`src/rtl/fpu_op_scheduler_pkg.sv`:
```
// Shared types and constants for the FPU op scheduler: FSM state encoding,
// funct3 op codes, the request bundle and the per-op latency lookup.
package fpu_sched_pkg;

    typedef enum logic [1:0] {
        ST_IDLE = 2'd0,
        ST_EXEC = 2'd1,
        ST_RESP = 2'd2
    } sched_state_e;

    localparam logic [2:0] FADD = 3'b000;
    localparam logic [2:0] FSUB = 3'b001;
    localparam logic [2:0] FMUL = 3'b010;
    localparam logic [2:0] FDIV = 3'b011;

    localparam int CNT_W = 4;

    typedef struct packed {
        logic [31:0] rs1;
        logic [31:0] rs2;
        logic [2:0]  funct3;
    } fpu_req_t;

    // EXEC length in cycles for an op; anything outside FADD..FDIV is illegal.
    function automatic logic [CNT_W-1:0] lat_lookup(input logic [2:0] f3,
                                                    input int lat_add,
                                                    input int lat_mul,
                                                    input int lat_div,
                                                    input int lat_ill);
        int l;
        case (f3)
            FADD, FSUB: l = lat_add;
            FMUL:       l = lat_mul;
            FDIV:       l = lat_div;
            default:    l = lat_ill;
        endcase
        return l[CNT_W-1:0];
    endfunction

endpackage

```
`src/rtl/fpu_op_scheduler_if.sv`:
```
// Request, FPU and response signals of the scheduler. The slave side is the
// scheduler; the master side is the requesters, the FPU and the consumer.
interface fpu_op_scheduler_if;
    logic        req0_valid, req1_valid;
    logic        req0_ready, req1_ready;
    logic [31:0] req0_rs1, req0_rs2, req1_rs1, req1_rs2;
    logic [2:0]  req0_funct3, req1_funct3;
    logic        flush;
    logic [31:0] fpu_rs1, fpu_rs2;
    logic [2:0]  fpu_funct3;
    logic [31:0] fpu_result;
    logic        fpu_valid;
    logic        resp_valid, resp_ready;
    logic        resp_id;
    logic [31:0] resp_result;
    logic        resp_illegal;
    logic        busy;

    modport slave (
        input  req0_valid, req1_valid, req0_rs1, req0_rs2, req1_rs1, req1_rs2,
               req0_funct3, req1_funct3, flush, fpu_result, fpu_valid, resp_ready,
        output req0_ready, req1_ready, fpu_rs1, fpu_rs2, fpu_funct3,
               resp_valid, resp_id, resp_result, resp_illegal, busy
    );

    modport master (
        output req0_valid, req1_valid, req0_rs1, req0_rs2, req1_rs1, req1_rs2,
               req0_funct3, req1_funct3, flush, fpu_result, fpu_valid, resp_ready,
        input  req0_ready, req1_ready, fpu_rs1, fpu_rs2, fpu_funct3,
               resp_valid, resp_id, resp_result, resp_illegal, busy
    );
endinterface

```
`src/rtl/fpu_rr_arbiter.sv`:
```
// 2-way round-robin arbiter. A lone requester always wins; on contention
// rr_ptr picks the winner. Grant is suppressed entirely when not enabled.
module fpu_rr_arbiter (
    input  logic [1:0] valid,
    input  logic       rr_ptr,
    input  logic       enable,
    output logic [1:0] grant,
    output logic       gnt_id
);

    // Pick the winner id, then form a one-hot grant gated by enable.
    always_comb begin
        gnt_id = 1'b0;
        if (valid == 2'b11)
            gnt_id = rr_ptr;
        else if (valid[1])
            gnt_id = 1'b1;
        grant = 2'b00;
        if (enable && (|valid))
            grant[gnt_id] = 1'b1;
    end

endmodule

```
`src/rtl/fpu_op_scheduler.sv`:
```
// Sequencer in front of the combinational FPU: arbitrates two requesters,
// holds operands on the FPU for the op's latency budget, captures the result
// on the last EXEC cycle and hands it out over a valid/ready channel.
module fpu_op_scheduler
    import fpu_sched_pkg::*;
#(
    parameter int LAT_ADD = 2,
    parameter int LAT_MUL = 3,
    parameter int LAT_DIV = 8,
    parameter int LAT_ILL = 1
) (
    input logic              clk,
    input logic              rst_n,
    fpu_op_scheduler_if.slave bus
);

    sched_state_e     state;
    logic [CNT_W-1:0] cnt;
    logic             rr_ptr;
    logic [1:0]       grant;
    logic             gnt_id;
    logic             accept;
    logic             capture;
    fpu_req_t         req_sel;

    logic [31:0] fpu_rs1_q, fpu_rs2_q, resp_result_q;
    logic [2:0]  fpu_funct3_q;
    logic        resp_id_q, resp_illegal_q;

    fpu_rr_arbiter u_arb (
        .valid  ({bus.req1_valid, bus.req0_valid}),
        .rr_ptr (rr_ptr),
        .enable ((state == ST_IDLE) && !bus.flush),
        .grant  (grant),
        .gnt_id (gnt_id)
    );

    assign bus.req0_ready = grant[0];
    assign bus.req1_ready = grant[1];
    assign accept         = |grant;

    assign req_sel = gnt_id ? fpu_req_t'{bus.req1_rs1, bus.req1_rs2, bus.req1_funct3}
                            : fpu_req_t'{bus.req0_rs1, bus.req0_rs2, bus.req0_funct3};

    // A flush landing on the last EXEC cycle wins: nothing is captured.
    assign capture = (state == ST_EXEC) && (cnt == '0) && !bus.flush;

    // Control FSM, latency counter and round-robin pointer.
    always_ff @(posedge clk or negedge rst_n) begin
        if (!rst_n) begin
            state  <= ST_IDLE;
            cnt    <= '0;
            rr_ptr <= 1'b0;
        end else begin
            case (state)
                ST_IDLE: if (accept) begin
                    state  <= ST_EXEC;
                    cnt    <= lat_lookup(req_sel.funct3, LAT_ADD, LAT_MUL, LAT_DIV, LAT_ILL) - 1'b1;
                    rr_ptr <= ~gnt_id;
                end
                ST_EXEC: begin
                    if (bus.flush)
                        state <= ST_IDLE;
                    else if (cnt == '0)
                        state <= ST_RESP;
                    else
                        cnt <= cnt - 1'b1;
                end
                ST_RESP: if (bus.flush || bus.resp_ready) state <= ST_IDLE;
                default: state <= ST_IDLE;
            endcase
        end
    end

    // Operand latch on accept and result capture on the final EXEC cycle.
    always_ff @(posedge clk or negedge rst_n) begin
        if (!rst_n) begin
            fpu_rs1_q      <= '0;
            fpu_rs2_q      <= '0;
            fpu_funct3_q   <= '0;
            resp_id_q      <= 1'b0;
            resp_result_q  <= '0;
            resp_illegal_q <= 1'b0;
        end else begin
            if (accept) begin
                fpu_rs1_q    <= req_sel.rs1;
                fpu_rs2_q    <= req_sel.rs2;
                fpu_funct3_q <= req_sel.funct3;
                resp_id_q    <= gnt_id;
            end
            if (capture) begin
                resp_result_q  <= bus.fpu_result;
                resp_illegal_q <= ~bus.fpu_valid;
            end
        end
    end

    assign bus.fpu_rs1      = fpu_rs1_q;
    assign bus.fpu_rs2      = fpu_rs2_q;
    assign bus.fpu_funct3   = fpu_funct3_q;
    assign bus.resp_valid   = (state == ST_RESP);
    assign bus.resp_id      = resp_id_q;
    assign bus.resp_result  = resp_result_q;
    assign bus.resp_illegal = resp_illegal_q;
    assign bus.busy         = (state != ST_IDLE);

endmodule

```
`src/flat_wrapper.sv`:
```
// flat-port wrapper written by rule: the top's interface ports become plain ports
module fpu_op_scheduler_flat import fpu_sched_pkg::*;
#(
    parameter int LAT_ADD = 2,
    parameter int LAT_MUL = 3,
    parameter int LAT_DIV = 8,
    parameter int LAT_ILL = 1
)
  (clk, rst_n, bus_req0_valid, bus_req1_valid, bus_req0_rs1, bus_req0_rs2, bus_req1_rs1, bus_req1_rs2, bus_req0_funct3, bus_req1_funct3, bus_flush, bus_fpu_result, bus_fpu_valid, bus_resp_ready, bus_req0_ready, bus_req1_ready, bus_fpu_rs1, bus_fpu_rs2, bus_fpu_funct3, bus_resp_valid, bus_resp_id, bus_resp_result, bus_resp_illegal, bus_busy);
  fpu_op_scheduler_if bus_i ();
  input logic clk;
  input logic rst_n;
  input wire logic [$bits(bus_i.req0_valid)-1:0] bus_req0_valid;
  input wire logic [$bits(bus_i.req1_valid)-1:0] bus_req1_valid;
  input wire logic [$bits(bus_i.req0_rs1)-1:0] bus_req0_rs1;
  input wire logic [$bits(bus_i.req0_rs2)-1:0] bus_req0_rs2;
  input wire logic [$bits(bus_i.req1_rs1)-1:0] bus_req1_rs1;
  input wire logic [$bits(bus_i.req1_rs2)-1:0] bus_req1_rs2;
  input wire logic [$bits(bus_i.req0_funct3)-1:0] bus_req0_funct3;
  input wire logic [$bits(bus_i.req1_funct3)-1:0] bus_req1_funct3;
  input wire logic [$bits(bus_i.flush)-1:0] bus_flush;
  input wire logic [$bits(bus_i.fpu_result)-1:0] bus_fpu_result;
  input wire logic [$bits(bus_i.fpu_valid)-1:0] bus_fpu_valid;
  input wire logic [$bits(bus_i.resp_ready)-1:0] bus_resp_ready;
  output wire logic [$bits(bus_i.req0_ready)-1:0] bus_req0_ready;
  output wire logic [$bits(bus_i.req1_ready)-1:0] bus_req1_ready;
  output wire logic [$bits(bus_i.fpu_rs1)-1:0] bus_fpu_rs1;
  output wire logic [$bits(bus_i.fpu_rs2)-1:0] bus_fpu_rs2;
  output wire logic [$bits(bus_i.fpu_funct3)-1:0] bus_fpu_funct3;
  output wire logic [$bits(bus_i.resp_valid)-1:0] bus_resp_valid;
  output wire logic [$bits(bus_i.resp_id)-1:0] bus_resp_id;
  output wire logic [$bits(bus_i.resp_result)-1:0] bus_resp_result;
  output wire logic [$bits(bus_i.resp_illegal)-1:0] bus_resp_illegal;
  output wire logic [$bits(bus_i.busy)-1:0] bus_busy;
  assign bus_i.req0_valid = bus_req0_valid;
  assign bus_i.req1_valid = bus_req1_valid;
  assign bus_i.req0_rs1 = bus_req0_rs1;
  assign bus_i.req0_rs2 = bus_req0_rs2;
  assign bus_i.req1_rs1 = bus_req1_rs1;
  assign bus_i.req1_rs2 = bus_req1_rs2;
  assign bus_i.req0_funct3 = bus_req0_funct3;
  assign bus_i.req1_funct3 = bus_req1_funct3;
  assign bus_i.flush = bus_flush;
  assign bus_i.fpu_result = bus_fpu_result;
  assign bus_i.fpu_valid = bus_fpu_valid;
  assign bus_i.resp_ready = bus_resp_ready;
  assign bus_req0_ready = bus_i.req0_ready;
  assign bus_req1_ready = bus_i.req1_ready;
  assign bus_fpu_rs1 = bus_i.fpu_rs1;
  assign bus_fpu_rs2 = bus_i.fpu_rs2;
  assign bus_fpu_funct3 = bus_i.fpu_funct3;
  assign bus_resp_valid = bus_i.resp_valid;
  assign bus_resp_id = bus_i.resp_id;
  assign bus_resp_result = bus_i.resp_result;
  assign bus_resp_illegal = bus_i.resp_illegal;
  assign bus_busy = bus_i.busy;
  fpu_op_scheduler #(.LAT_ADD(LAT_ADD), .LAT_MUL(LAT_MUL), .LAT_DIV(LAT_DIV), .LAT_ILL(LAT_ILL)) u_core (.clk(clk), .rst_n(rst_n), .bus(bus_i));
endmodule
```
`config.mk`:
```
export PLATFORM = asap7
export DESIGN_NAME = fpu_op_scheduler_flat
export DESIGN_NICKNAME = d
export VERILOG_FILES = /design/src/rtl/fpu_op_scheduler_pkg.sv /design/src/rtl/fpu_op_scheduler_if.sv /design/src/rtl/fpu_rr_arbiter.sv /design/src/rtl/fpu_op_scheduler.sv /design/src/flat_wrapper.sv
export SDC_FILE = /design/constraint.sdc
export NUM_CORES = 1
export LEC_CHECK = 0
export BUFFER_PORTS_ARGS = -buffer_cell BUFx2_ASAP7_75t_R
export CORE_UTILIZATION = 48
export CORNER = TC
export CTS_CLUSTER_SIZE = 8
export DETAILED_ROUTE_END_ITERATION = 10
export PLACE_DENSITY = 0.83
export SLEW_MARGIN = 20
export SYNTH_ARGS = -nofsm -noshare
export SYNTH_HDL_FRONTEND = slang
export SYNTH_SLANG_ARGS = --single-unit
```
`constraint.sdc`:
```
# times in ps, capacitances in fF
create_clock -name clk -period 312 [get_ports clk]
set_clock_uncertainty 20 [all_clocks]
set_input_delay 46.8 -clock clk [delete_from_list [all_inputs] [get_ports clk]]
set_output_delay 46.8 -clock clk [all_outputs]
set_load 2 [all_outputs]
```
# Word level (Yosys, flattened, before mapping)

Cells that the tools add are included.
Widths: inputs -> output; s select.

Muxes and demuxes: 18
Equality and inequality tests: 11
Add/sub/neg operators: 2
Reductions and logical operators: 18
$lt $le $gt $ge: 2
Bitwise operators: 2

Operators by type and width:

| operator            | number |
|---|---|
| $mux 67             | 1 |
| $mux 4              | 5 |
| $pmux 4 s3          | 1 |
| $mux 2              | 5 |
| $pmux 4 s2          | 1 |
| $sub 4x1->4 const B | 2 |
| $eq 3x2->1 const B  | 2 |
| $pmux 2 s3          | 1 |
| $reduce_or 2->1     | 3 |
| $logic_and 1x1->1   | 5 |
| $eq 2x2->1 const B  | 2 |
| $logic_not 4->1     | 1 |
| $ne 2x1->1 const B  | 2 |
| $ne 2x2->1 const B  | 2 |
| $reduce_and 4->1    | 1 |
| $reduce_bool 2->1   | 2 |
| $eq 3x1->1 const B  | 1 |
| $logic_not 3->1     | 1 |
| $mux 1              | 3 |
| $ne 3x3->1 const B  | 1 |
| $reduce_and 3->1    | 1 |
| $eq 2x1->1 const B  | 1 |
| $logic_not 2->1     | 1 |
| $lt 1x2->1 const B  | 1 |
| other kinds (6)     | 7 |

Register bits after elaboration: 108
Logic and storage cells: 62

# Logic depth before layout (Yosys ltp)

Gate-level depths: netlist of the first run.

Depth in word-level cells: 13
Mapped depth: 7
Mapped depth without buffers: 6

# Modules after synthesis

Synthesis of the first run repeated with hierarchy kept, for this count alone.

Cells, all modules: 637
Area, all modules: 83.106 um^2

By module, submodules not included:

| module           | instances | seq. area each (um^2) | cells each | area an instance (um^2) |
|---|---|---|---|---|
| fpu_op_scheduler | 1         | 40.941                | 632        | 82.654 |
| fpu_rr_arbiter   | 1         | 0.000                 | 5          | 0.452 |

# Worst setup path before layout of the first run

OpenSTA, ideal clock, no wires.

Path kind: register to register
Start: register u_core.state[1]
End: register u_core.fpu_rs1_q[16], in the netlist u_core.bus.fpu_rs1[16]
Data arrival time: 256.8 ps
Data required time: 272.6 ps
Stages on the path, launching flop included: 8
Slack: 15.9 ps
Cells stage by stage: DFFASRHQNx1 -> NAND2x2 -> OR3x2 -> BUFx6f -> NOR2x2 -> BUFx3 -> BUFx2 -> AO222x2

Longest elaborated chain between the ends: 5

RTL lines:

| element                | line                   | RTL |
|---|---|---|
| start, declared        | fpu_op_scheduler.sv:17 | `sched_state_e state;` |
| start signal, assigned | fpu_op_scheduler.sv:51 | `state <= ST_IDLE;` |
| start signal, assigned | fpu_op_scheduler.sv:57 | `state <= ST_EXEC;` |
| start signal, assigned | fpu_op_scheduler.sv:63 | `state <= ST_IDLE;` |
| $logic_not 2->1        | fpu_op_scheduler.sv:33 | `.enable ((state == ST_IDLE) && !bus.flush),` |
| $logic_and 1x1->1      | fpu_op_scheduler.sv:33 |  |
| $logic_and 1x1->1      | fpu_rr_arbiter.sv:19   | `if (enable && (\|valid))` |
| $mux 2                 | fpu_rr_arbiter.sv:19   |  |
| $reduce_or 2->1        | fpu_op_scheduler.sv:40 | `assign accept = \|grant;` |
| end signal, assigned   | fpu_op_scheduler.sv:86 | `fpu_rs1_q <= req_sel.rs1;` |
| end, declared          | fpu_op_scheduler.sv:26 | `logic [31:0] fpu_rs1_q, fpu_rs2_q, resp_result_q;` |

No other way between the ends.
A chain may end at the register's enable or synchronous reset.

# Final worst setup path of the first run

Start: register u_core.state[0]
End: register u_core.fpu_rs2_q[21], in the netlist u_core.bus.fpu_rs2[21]

Longest elaborated chain between the ends: 5

RTL lines:

| element              | line                   | RTL |
|---|---|---|
| $logic_not 2->1      | fpu_op_scheduler.sv:33 |  |
| $logic_and 1x1->1    | fpu_op_scheduler.sv:33 |  |
| $logic_and 1x1->1    | fpu_rr_arbiter.sv:19   |  |
| $mux 2               | fpu_rr_arbiter.sv:19   |  |
| $reduce_or 2->1      | fpu_op_scheduler.sv:40 |  |
| end signal, assigned | fpu_op_scheduler.sv:87 | `fpu_rs2_q <= req_sel.rs2;` |
| end, declared        | fpu_op_scheduler.sv:26 |  |

No other way between the ends.

==> impl_metrics.json, run 1 <==
{
  "grt_pass1_vias": 6987,
  "routed_wl_um": 2820,
  "vias_per_cell": 6.61,
  "grt_pass1_wl_um": 3530,
  "place_area_um2": 97.1,
  "r2r-start": "u_core.state[0]",
  "worstMarginPinSlew_ps": 180,
  "grt_usage_pct": 14.2,
  "combPwrFrac_pct": 52.1,
  "die_h_um": 14.1,
  "finalNetCount": 1311,
  "path_class": "flip-flop to flip-flop",
  "drtIter0Drc": 268,
  "yosysSeqAreaShare_pct": 58.3,
  "clkPwrFrac_pct": 10.7,
  "total_power_w": 0.00220,
  "power.density_nw_per_um2": 17800,
  "cts_tree": "done",
  "violations": "setup timing",
  "critPathMaxFanout": 23,
  "slowest_stage": "DFFASRHQNx1",
  "drt_first_pass_iters": 6,
  "status": "complete, but fails checks",
  "setup_viol": 6,
  "ys_ff_latch": 108,
  "routabilityCongestion": 0.584,
  "cts_buffer_depth": 2,
  "diodes": 0,
  "dieArea_um2": 199,
  "dieWidth_um": 14.1,
  "rows": 44,
  "portBuffers": 277,
  "cts_made_buffers": 9,
  "root_buffer": "BUFx4",
  "crit_start": "u_core.state[0]",
  "start_kind": "flip-flop",
  "rsz0062_at_grt": "true",
  "timing.final.hold_violations": 0,
  "cp-end-kind": "flip-flop",
  "hold_class": "input pin to flip-flop",
  "insertion_delay_ps": 68,
  "final-seq-area_um2": 40.9,
  "period_needed_ps": 321,
  "crit_arrival_ps": 351,
  "initial_core_util_pct": 49.1,
  "grt_max_degree": 47,
  "place_hpwl_um": 1480,
  "final_max_slew_viol_count": 0,
  "seqPwrFrac_pct": 37.1,
  "max_slew_margin_pct": 43.6,
  "overflow": 0,
  "area_delta_synth_final_pct": 76.4,
  "coreArea_um2": 143,
  "synthCells": 426,
  "ant_nets": 0,
  "path_clk_slew_ps": 34,
  "layout-drive-gt1-share_pct": 63.5,
  "nFillCells": 458,
  "hold_start": "bus_req0_rs1[3]",
  "ioPinCount": 278,
  "fmax_mhz": 3120,
  "switchingPower_w": 0.000810,
  "finalCritPeriodShare_pct": 103,
  "swShare_pct": 36.8,
  "finalWorstSetupSlack_ps": -8.71,
  "cp_slowest_stage_delay_ps": 73,
  "p_leak_nw": 87.5,
  "cap_violations": 0,
  "max-vdd-ir-drop_v": 0.00550,
  "htreeDepth": 3,
  "routedWlPerCell_um": 2.29,
  "crit_chain": "NAND2x2 -> OR3x2 -> INVx2 -> AND2x4 -> BUFx3 -> BUFx6f -> AO222x2 -> BUFx2",
  "drcViolationCount": 0,
  "yosys_warnings": 1,
  "final_core_util_pct": 86.5,
  "hold_ws_ps": 1.44,
  "p_int_w": 0.00139,
  "layout_common_cells": "BUFx2, DFFASRHQNx1, TIEHIx1",
  "crit_required_ps": 343,
  "synth_cell_types": 27,
  "multiInputGateArea_um2": 22.3,
  "netlist_area_um2": 70.2,
  "final_common_cell": "BUFx2",
  "via_count": 8131,
  "cts_sinks": 108,
  "stdcell_area_um2": 124,
  "avgSynthCellArea_um2": 0.165
}
## critical path: cells and delay by family (launching register included)
kind | cells | cell delay, ps
and+or+nand+nor | 3 | 80
DFF | 1 | 73
buffers and inverters | 4 | 91
AOI/OAI and AO/OA | 1 | 34
## metal layers
| layer | global-route usage, % | vias up | routed length [um] | part of all wire [%] |
|---|---|---|---|---|
| M7 | 0 | - | 0 | 0 |
| M6 | 0 | 0 | 0 | 0 |
| M5 | 6.06 | 2 | 211 | 7.5 |
| M4 | 5.14 | 217 | 414 | 15 |
| M3 | 30.7 | 981 | 1500 | 53 |
| M2 | 27.3 | 4141 | 695 | 25 |
| M1 | - | 2790 | - | - |
## kinds of logic after synthesis
kind of cell	after synthesis	synth area share [%]
buffers and inverters	137	10.1
AND/OR/NAND/NOR	60	7.73
other	1	0.0623
AO/OA/AOI/OAI	120	23.7
flip-flops	108	58.3
## area by class of cell
class,instances,share of cell area (%)
clock buffers,14,1.31
clock inverters,2,0.153
inverters,108,3.84
multi-input cells,180,18.0
flip-flops and latches,108,33.1
well taps,88,2.07
tie cells,108,3.82
repair buffers,623,37.8
## power groups by stage
stage,clock [W],sequential [W],combinational [W]
after floorplan,0,0.000803,0.000643
after global placement,0,0.000811,0.000961
after detailed placement,0,0.000815,0.000975
after CTS,0.000229,0.000802,0.00105
after global routing,0.000243,0.000824,0.00118
final,0.000236,0.000817,0.00115
## state kept, by name (all words and copies together), names as in the netlist
signal,cells
u_core.bus.resp_id,1
u_core.rr_ptr,1
u_core.bus.fpu_rs2,32
u_core.state,2
u_core.bus.fpu_rs1,32
u_core.bus.fpu_funct3,3
u_core.cnt,4
u_core.bus.resp_illegal,1
u_core.bus.resp_result,32
## synth_stat cells, drive strengths merged
library cell / n / area (um2)
DFFASRHQN: 108 / 40.9
INV: 108 / 4.74
AO222: 64 / 11.2
AO21: 37 / 3.24
NOR2: 34 / 3.03
BUF: 29 / 2.38
NAND2: 9 / 0.846
AOI21: 8 / 0.933
AND2: 6 / 0.525
OA21: 6 / 0.612
AND3: 4 / 0.350
OR3: 3 / 0.277
AND4: 2 / 0.204
OA211: 2 / 0.233
AO221: 1 / 0.146
AOI22: 1 / 0.146
OAI22: 1 / 0.146
OR2: 1 / 0.0875
OR4: 1 / 0.102
TIEHI: 1 / 0.0437
## path summary, 6_finish.rpt
path	to	slack (ps)	cells after the start
max in group asynchronous	u_core.bus.fpu_rs2[23]	185	4
hold reg to reg	u_core.cnt[3]	46	2
setup / recovery	u_core.bus.fpu_rs2[21]	-9	8
min in group asynchronous	u_core.bus.fpu_rs1[7]	10	4
hold / removal	u_core.bus.fpu_rs1[3]	1	3
setup reg to reg	u_core.bus.fpu_rs2[21]	-9	8
## timing repair
| action | in CTS | in global routing |
|---|---|---|
| resized for setup | 4 | 20 |
| pin swaps | 2 | 2 |
| hold buffers | 183 | 137 |
| endpoints found under the hold margin | 139 | 65 |
| endpoints found under the setup margin | 2 | 37 |
| setup buffers | 5 | 3 |
| gates cloned | 0 | 1 |
## metrics by stage
stage,std cells,TNS [ps],worst slack (ps)
after detailed placement,886,0,13.8
final,1231,-35.3,-8.71
after floorplan,533,0,15.9
after global routing,1231,-64.2,-13.4
after global placement,886,0,19.5
after CTS,1090,-6.52,-6.52
No activity file was read; power rests on OpenSTA's default activity.
==> run 2, diff against run 1 <==
- CORE_UTILIZATION: 48 -> 50
- SYNTH_HIERARCHICAL: unset -> 1
- SYNTH_MINIMUM_KEEP_SIZE: unset -> 0
==> impl_metrics.json, run 2 <==
{
  "yosysSeqAreaShare_pct": 49.3,
  "cts_made_buffers": 9,
  "drcViolationCount": 0,
  "insertion_delay_ps": 67,
  "coreArea_um2": 163,
  "drt_first_pass_iters": 4,
  "cp-end-kind": "primary output",
  "worstRegToRegCells": 7,
  "min_delay_path_depth": 4,
  "multiInputGateArea_um2": 34.4,
  "p_int_w": 0.00145,
  "timing.final.hold_violations": 0,
  "cp_slowest_stage_delay_ps": 73,
  "ant_nets": 0,
  "netlist_area_um2": 83.1,
  "max-vdd-ir-drop_v": 0.00564,
  "crit_family": "flip-flops",
  "setup_viol": 0,
  "clkPwrFrac_pct": 10.3,
  "cts_sinks": 108,
  "yosysMostFrequentCell": "AND2x2",
  "routabilityCongestion": 0.571,
  "avgSynthCellArea_um2": 0.130,
  "ioPinCount": 278,
  "yosys_warnings": 34,
  "grt_max_degree": 86,
  "grt_pass1_wl_um": 3570,
  "crit_arrival_ps": 243,
  "portBuffers": 277,
  "synth_cell_types": 23,
  "final-seq-area_um2": 40.9,
  "cts_buffer_depth": 2,
  "crit_chain": "NAND2x2 -> NOR2x1 -> OA211x2 -> BUFx6f",
  "rsz0062_at_grt": "true",
  "stdcell_count": 1258,
  "overflow": 0,
  "cap_violations": 0,
  "layout_common_cells": "BUFx2, AND2x2, AO21x1",
  "dieArea_um2": 222,
  "via_count": 7524,
  "hold_ws_ps": 7.24,
  "root_buffer": "BUFx4",
  "final_max_slew_viol_count": 0,
  "yosys-top-cells-area": "DFFASRHQNx1, AND2x2, AO21x1",
  "status": "finished clean",
  "yosysTopAreaCell": "DFFASRHQNx1",
  "diodes": 0,
  "critPathMaxFanout": 3,
  "layout-drive-gt1-share_pct": 55.4,
  "place_hpwl_um": 1550,
  "synth-main-ff-cell": "DFFASRHQNx1",
  "slowest_stage": "DFFASRHQNx1",
  "finalNetCount": 1332,
  "rows": 47,
  "start_kind": "flip-flop",
  "dieWidth_um": 14.9,
  "total_power_w": 0.00225,
  "initial_core_util_pct": 51.0,
  "synthTopCellsByCount": "AND2x2, AO21x1, INVx1",
  "cp_num_cells": 4,
  "synth_top_cell_area_share_pct": 49.3,
  "power.density_nw_per_um2": 18300,
  "dp.cells": 1099,
  "hold_start": "bus_req1_rs1[8]",
  "seqPwrFrac_pct": 35.1,
  "switchingPower_w": 0.000798,
  "area_delta_synth_final_pct": 47.9,
  "routedWlPerCell_um": 1.80,
  "synthCells": 637,
  "period_needed_ps": 310,
  "crit_required_ps": 245,
  "ys_ff_latch": 108,
  "async_flop_share_pct": 100,
  "grt_pass1_vias": 7405,
  "swShare_pct": 35.5,
  "crit_start": "u_core/state[1]",
  "nFillCells": 747,
  "path_class": "flip-flop to primary output",
  "die_h_um": 14.9,
  "max_slew_margin_pct": 64.1,
  "drtIter0Drc": 184,
  "hold_class": "input pin to flip-flop",
  "htreeDepth": 3,
  "combPwrFrac_pct": 54.5,
  "path_clk_slew_ps": 32,
  "finalCritPeriodShare_pct": 99.3,
  "cts_tree": "done",
  "fmax_mhz": 3230,
  "r2r-start": "u_core/state[0]",
  "p_leak_nw": 91.2,
  "final_common_cell": "BUFx2",
  "routed_wl_um": 2270,
  "worstMarginPinSlew_ps": 115,
  "grt_usage_pct": 12.4,
  "vias_per_cell": 5.98,
  "crit_buf_inv": 1
}
==> run 2: cell types whose count changed in the layout (fill, tap and decap cells not counted), sizes merged, moves of 6 or more <==
cell	previous run	this run
AND2	6	137
AO21	37	136
AO222	64	0
AOI21	8	1
BUF	637	452
INV	110	116
NAND2	9	41
NOR2	34	6
OA21	6	41
==> run 2: path summary, 6_finish.rpt <==
check | end | slack, ps
worst max-delay path | bus_req1_ready | 2
worst min-delay path | u_core/bus.fpu_rs1[8] | 7
worst max register to register | u_core/bus.resp_result[24] | 9
worst min register to register | u_core/bus.resp_result[5] | 49
max in group asynchronous | u_core/cnt[0] | 217
min in group asynchronous | u_core/bus.fpu_funct3[0] | 17
==> run 2: power groups by stage <==
stage                     clock (W)  sequential [W]  combinational [W]
after CTS                  0.000235        0.000787            0.00121
final                      0.000232        0.000790            0.00122
after floorplan                   0        0.000796           0.000821
after global placement            0        0.000800            0.00116
after detailed placement          0        0.000803            0.00117
after global routing       0.000247        0.000799            0.00128
==> run 2: per-layer routing <==
metal  global-route usage [%]  routed length [um]  up-vias  part of all wire (%)
M1                          -                   -     2905                     -
M2                       25.6                 734     3790                    32
M3                       25.1                1090      660                    48
M4                       4.09                 271      169                    12
M5                       6.22                 172        0                   7.6
M6                          0                   0        0                     0
M7                          0                   0        -                     0
==> run 2: kinds of logic after synthesis <==
group                     Yosys count  synth area share [%]
other                               1                0.0526
buffers and inverters             149                  9.49
xor gates and xnor gates            1                 0.193
DFF                               108                  49.3
and+or+nand+nor                   192                  20.2
AOI/OAI and AO/OA                 186                  20.8
==> run 2: layout make-up <==
type                       instances  share of cell area [%]
clock buffer                      12                    1.22
clock inverter                     4                   0.439
inverter                         113                    4.03
multi-input combinational        379                    28.0
sequential                       108                    33.3
tap                               94                    2.23
tie                              108                    3.84
timing repair buffer             440                    26.9
==> run 2: what timing repair did <==
item / CTS / global route
gates cloned: 0 / 1
setup buffers: 2 / 1
hold endpoints to repair: 124 / 24
pin swaps: 0 / 0
hold buffers: 138 / 1
resized for setup: 2 / 7
setup endpoints to repair: 1 / 50
==> run 2: through the flow <==
stage               setup slack, ps  utilization [%]  setup TNS [ps]  cell area (um2)
finish                         2.18             75.4               0              123
CTS                           0.698             75.1               0              123
global placement               15.8             67.6               0              110
floorplan                     -4.80                -           -4.80             88.0
detailed placement             10.6             67.6               0              110
global route                  -6.57             75.4           -6.57              123
==> run 2: worst min-delay path, delay by kind of cell <==
family                 cells  cell delay (ps)
AO/OA/AOI/OAI              2               35
buffers and inverters      1               14
AND/OR/NAND/NOR            1               17
==> run 3, diff against run 2 <==
==> constraint.sdc (replaced) <==
# times in ps, capacitances in fF
create_clock -name clk -period 312 [get_ports clk]
set_clock_uncertainty 20 [all_clocks]
set_input_delay 15.6 -clock clk [delete_from_list [all_inputs] [get_ports clk]]
set_output_delay 15.6 -clock clk [all_outputs]
set_load 2 [all_outputs]
==> impl_metrics.json, run 3 (synthesis gave the netlist of run 2 again) <==
{
  "status": "complete, but fails checks",
  "violations": "setup timing",
  "grt_pass1_vias": 7933,
  "cts_sinks": 108,
  "layout-drive-gt1-share_pct": 65.4,
  "slowest_stage": "DFFASRHQNx1",
  "max-vdd-ir-drop_v": 0.00650,
  "crit_top_cell": "OA21x2",
  "rrSetupSlack_ps": -18,
  "crit_arrival_ps": 364,
  "coreArea_um2": 163,
  "cp_num_cells": 7,
  "finalCritPeriodShare_pct": 106,
  "rsz0062_at_grt": "true",
  "cp_slowest_stage_delay_ps": 63,
  "cts_tree": "done",
  "final_core_util_pct": 90.4,
  "fmax_mhz": 3030,
  "p_int_w": 0.00152,
  "grt_usage_pct": 13.8,
  "path_clk_slew_ps": 32,
  "dieWidth_um": 14.9,
  "cp-end-kind": "flip-flop",
  "ant_nets": 0,
  "max_slew_margin_pct": 55.4,
  "area_delta_synth_final_pct": 77.4,
  "rows": 47,
  "final_max_slew_viol_count": 0,
  "root_buffer": "BUFx4",
  "place_hpwl_um": 1560,
  "min_delay_path_depth": 6,
  "combPwrFrac_pct": 57.8,
  "p_leak_nw": 114,
  "finalNetCount": 1670,
  "crit_family": "buffers and inverters",
  "grt_max_degree": 86,
  "final_common_cell": "BUFx2",
  "drtIter0Drc": 293,
  "clkPwrFrac_pct": 9.5,
  "routed_wl_um": 3720,
  "drcViolationCount": 0,
  "portBuffers": 277,
  "drt_first_pass_iters": 6,
  "overflow": 0,
  "dieArea_um2": 222,
  "r2r-end": "u_core/bus.fpu_funct3[2]",
  "cts_buffer_depth": 2,
  "swShare_pct": 38.5,
  "timing.final.hold_violations": 0,
  "crit_chain": "INVx1 -> OA21x2 -> INVx2 -> BUFx3 -> AO21x1 -> BUFx2 -> OA21x2",
  "routabilityCongestion": 0.568,
  "cp-endpoint": "u_core/bus.fpu_funct3[2]",
  "critPathMaxFanout": 46,
  "power.density_nw_per_um2": 16800,
  "path_class": "flip-flop to flip-flop",
  "hold_class": "input pin to flip-flop",
  "insertion_delay_ps": 68,
  "layout_common_cells": "BUFx2, AND2x2, AO21x1",
  "setup_viol": 43,
  "start_kind": "flip-flop",
  "dp_slack_ps": 10.5,
  "routedWlPerCell_um": 2.33,
  "grt_pass1_wl_um": 3950,
  "r2r-start": "u_core/rr_ptr",
  "initial_core_util_pct": 51.0,
  "via_count": 10400,
  "switchingPower_w": 0.000952,
  "die_h_um": 14.9,
  "worstRegToRegCells": 7,
  "cap_violations": 0,
  "vias_per_cell": 6.51,
  "period_needed_ps": 330,
  "total_power_w": 0.00247,
  "seqPwrFrac_pct": 32.7,
  "worstMarginPinSlew_ps": 143,
  "crit_required_ps": 345,
  "nFillCells": 484,
  "crit_start": "u_core/rr_ptr",
  "cts_made_buffers": 9,
  "htreeDepth": 3,
  "final-seq-area_um2": 40.9,
  "finalWorstSetupSlack_ps": -18.5,
  "crit_buf_inv": 4,
  "diodes": 0,
  "multiInputGateArea_um2": 34.4,
  "ioPinCount": 278
}
run 3: cell count changes in the layout (fill, tap and decap cells not counted):
| cell | previous run | this run |
|---|---|---|
| BUFx2 | 414 | 751 |
| BUFx3 | 15 | 17 |
| INVx5 | 0 | 2 |
| BUFx10 | 4 | 3 |
| BUFx6f | 7 | 6 |
| BUFx8 | 1 | 0 |
| INVx3 | 3 | 2 |
| INVx4 | 0 | 1 |
run 3: power by group through the flow:
stage | Combinational [W] | Sequential [W] | Clock [W]
2_1_floorplan | 0.000821 | 0.000796 | 0
3_3_place_gp | 0.00117 | 0.000799 | 0
3_5_place_dp | 0.00118 | 0.000804 | 0
4_1_cts | 0.00127 | 0.000790 | 0.000221
5_1_grt | 0.00146 | 0.000815 | 0.000240
6_report | 0.00143 | 0.000809 | 0.000235
run 3: final cells by class:
| cell class | instances | share of cell area [%] |
|---|---|---|
| clock buffer | 10 | 0.762 |
| clock inverter | 6 | 0.514 |
| inverter | 113 | 3.36 |
| multi-input combinational | 379 | 23.4 |
| sequential | 108 | 27.8 |
| tap | 94 | 1.86 |
| tie | 108 | 3.21 |
| timing repair buffer | 778 | 39.2 |
run 3: worst min-delay path by stage:
stage	from	end	slack (ps)
finish	bus_flush	u_core/state[0]	7
global route	bus_flush	u_core/state[1]	4
CTS	bus_req0_rs2[16]	u_core/bus.fpu_rs2[16]	-39
detailed placement	rst_n	u_core/bus.fpu_rs1[10]	5
global placement	rst_n	u_core/bus.fpu_rs1[10]	5
floorplan	rst_n	u_core/bus.fpu_funct3[0]	-26
run 3: layer usage:
layer	track usage, %	part of all wire [%]	routed length (um)	up-vias
M6	0	0	0	4
M4	4.69	14	505	325
M3	28.4	52	1950	1305
M7	0	0.027	1	-
M5	7.21	10	377	8
M1	-	-	-	3581
M2	27.4	24	886	5168
run 3: timing repair:
action,in CTS,in global routing
endpoints found under the hold margin,213,102
resized for setup,0,2
hold buffers,224,251
endpoints found under the setup margin,0,31
setup buffers,0,3
run 3: metrics by stage:
stage | setup TNS (ps) | cells | cell area (um2) | hold WS, ps
after floorplan | -4.80 | 744 | 88.0 | -25.6
after global placement | 0 | 1101 | 110 | 5.03
after detailed placement | 0 | 1101 | 110 | 5.10
after CTS | 0 | 1341 | 129 | -39.1
after global routing | -503 | 1596 | 147 | 4.32
final | -224 | 1596 | 147 | 6.51
run 3: worst reg2reg max path, stage by stage (launching register included):
cell         delay (ps)
DFFASRHQNx1          63
INVx1                21
OA21x2               38
INVx2                19
BUFx3                58
AO21x1               56
BUFx2                20
OA21x2               20
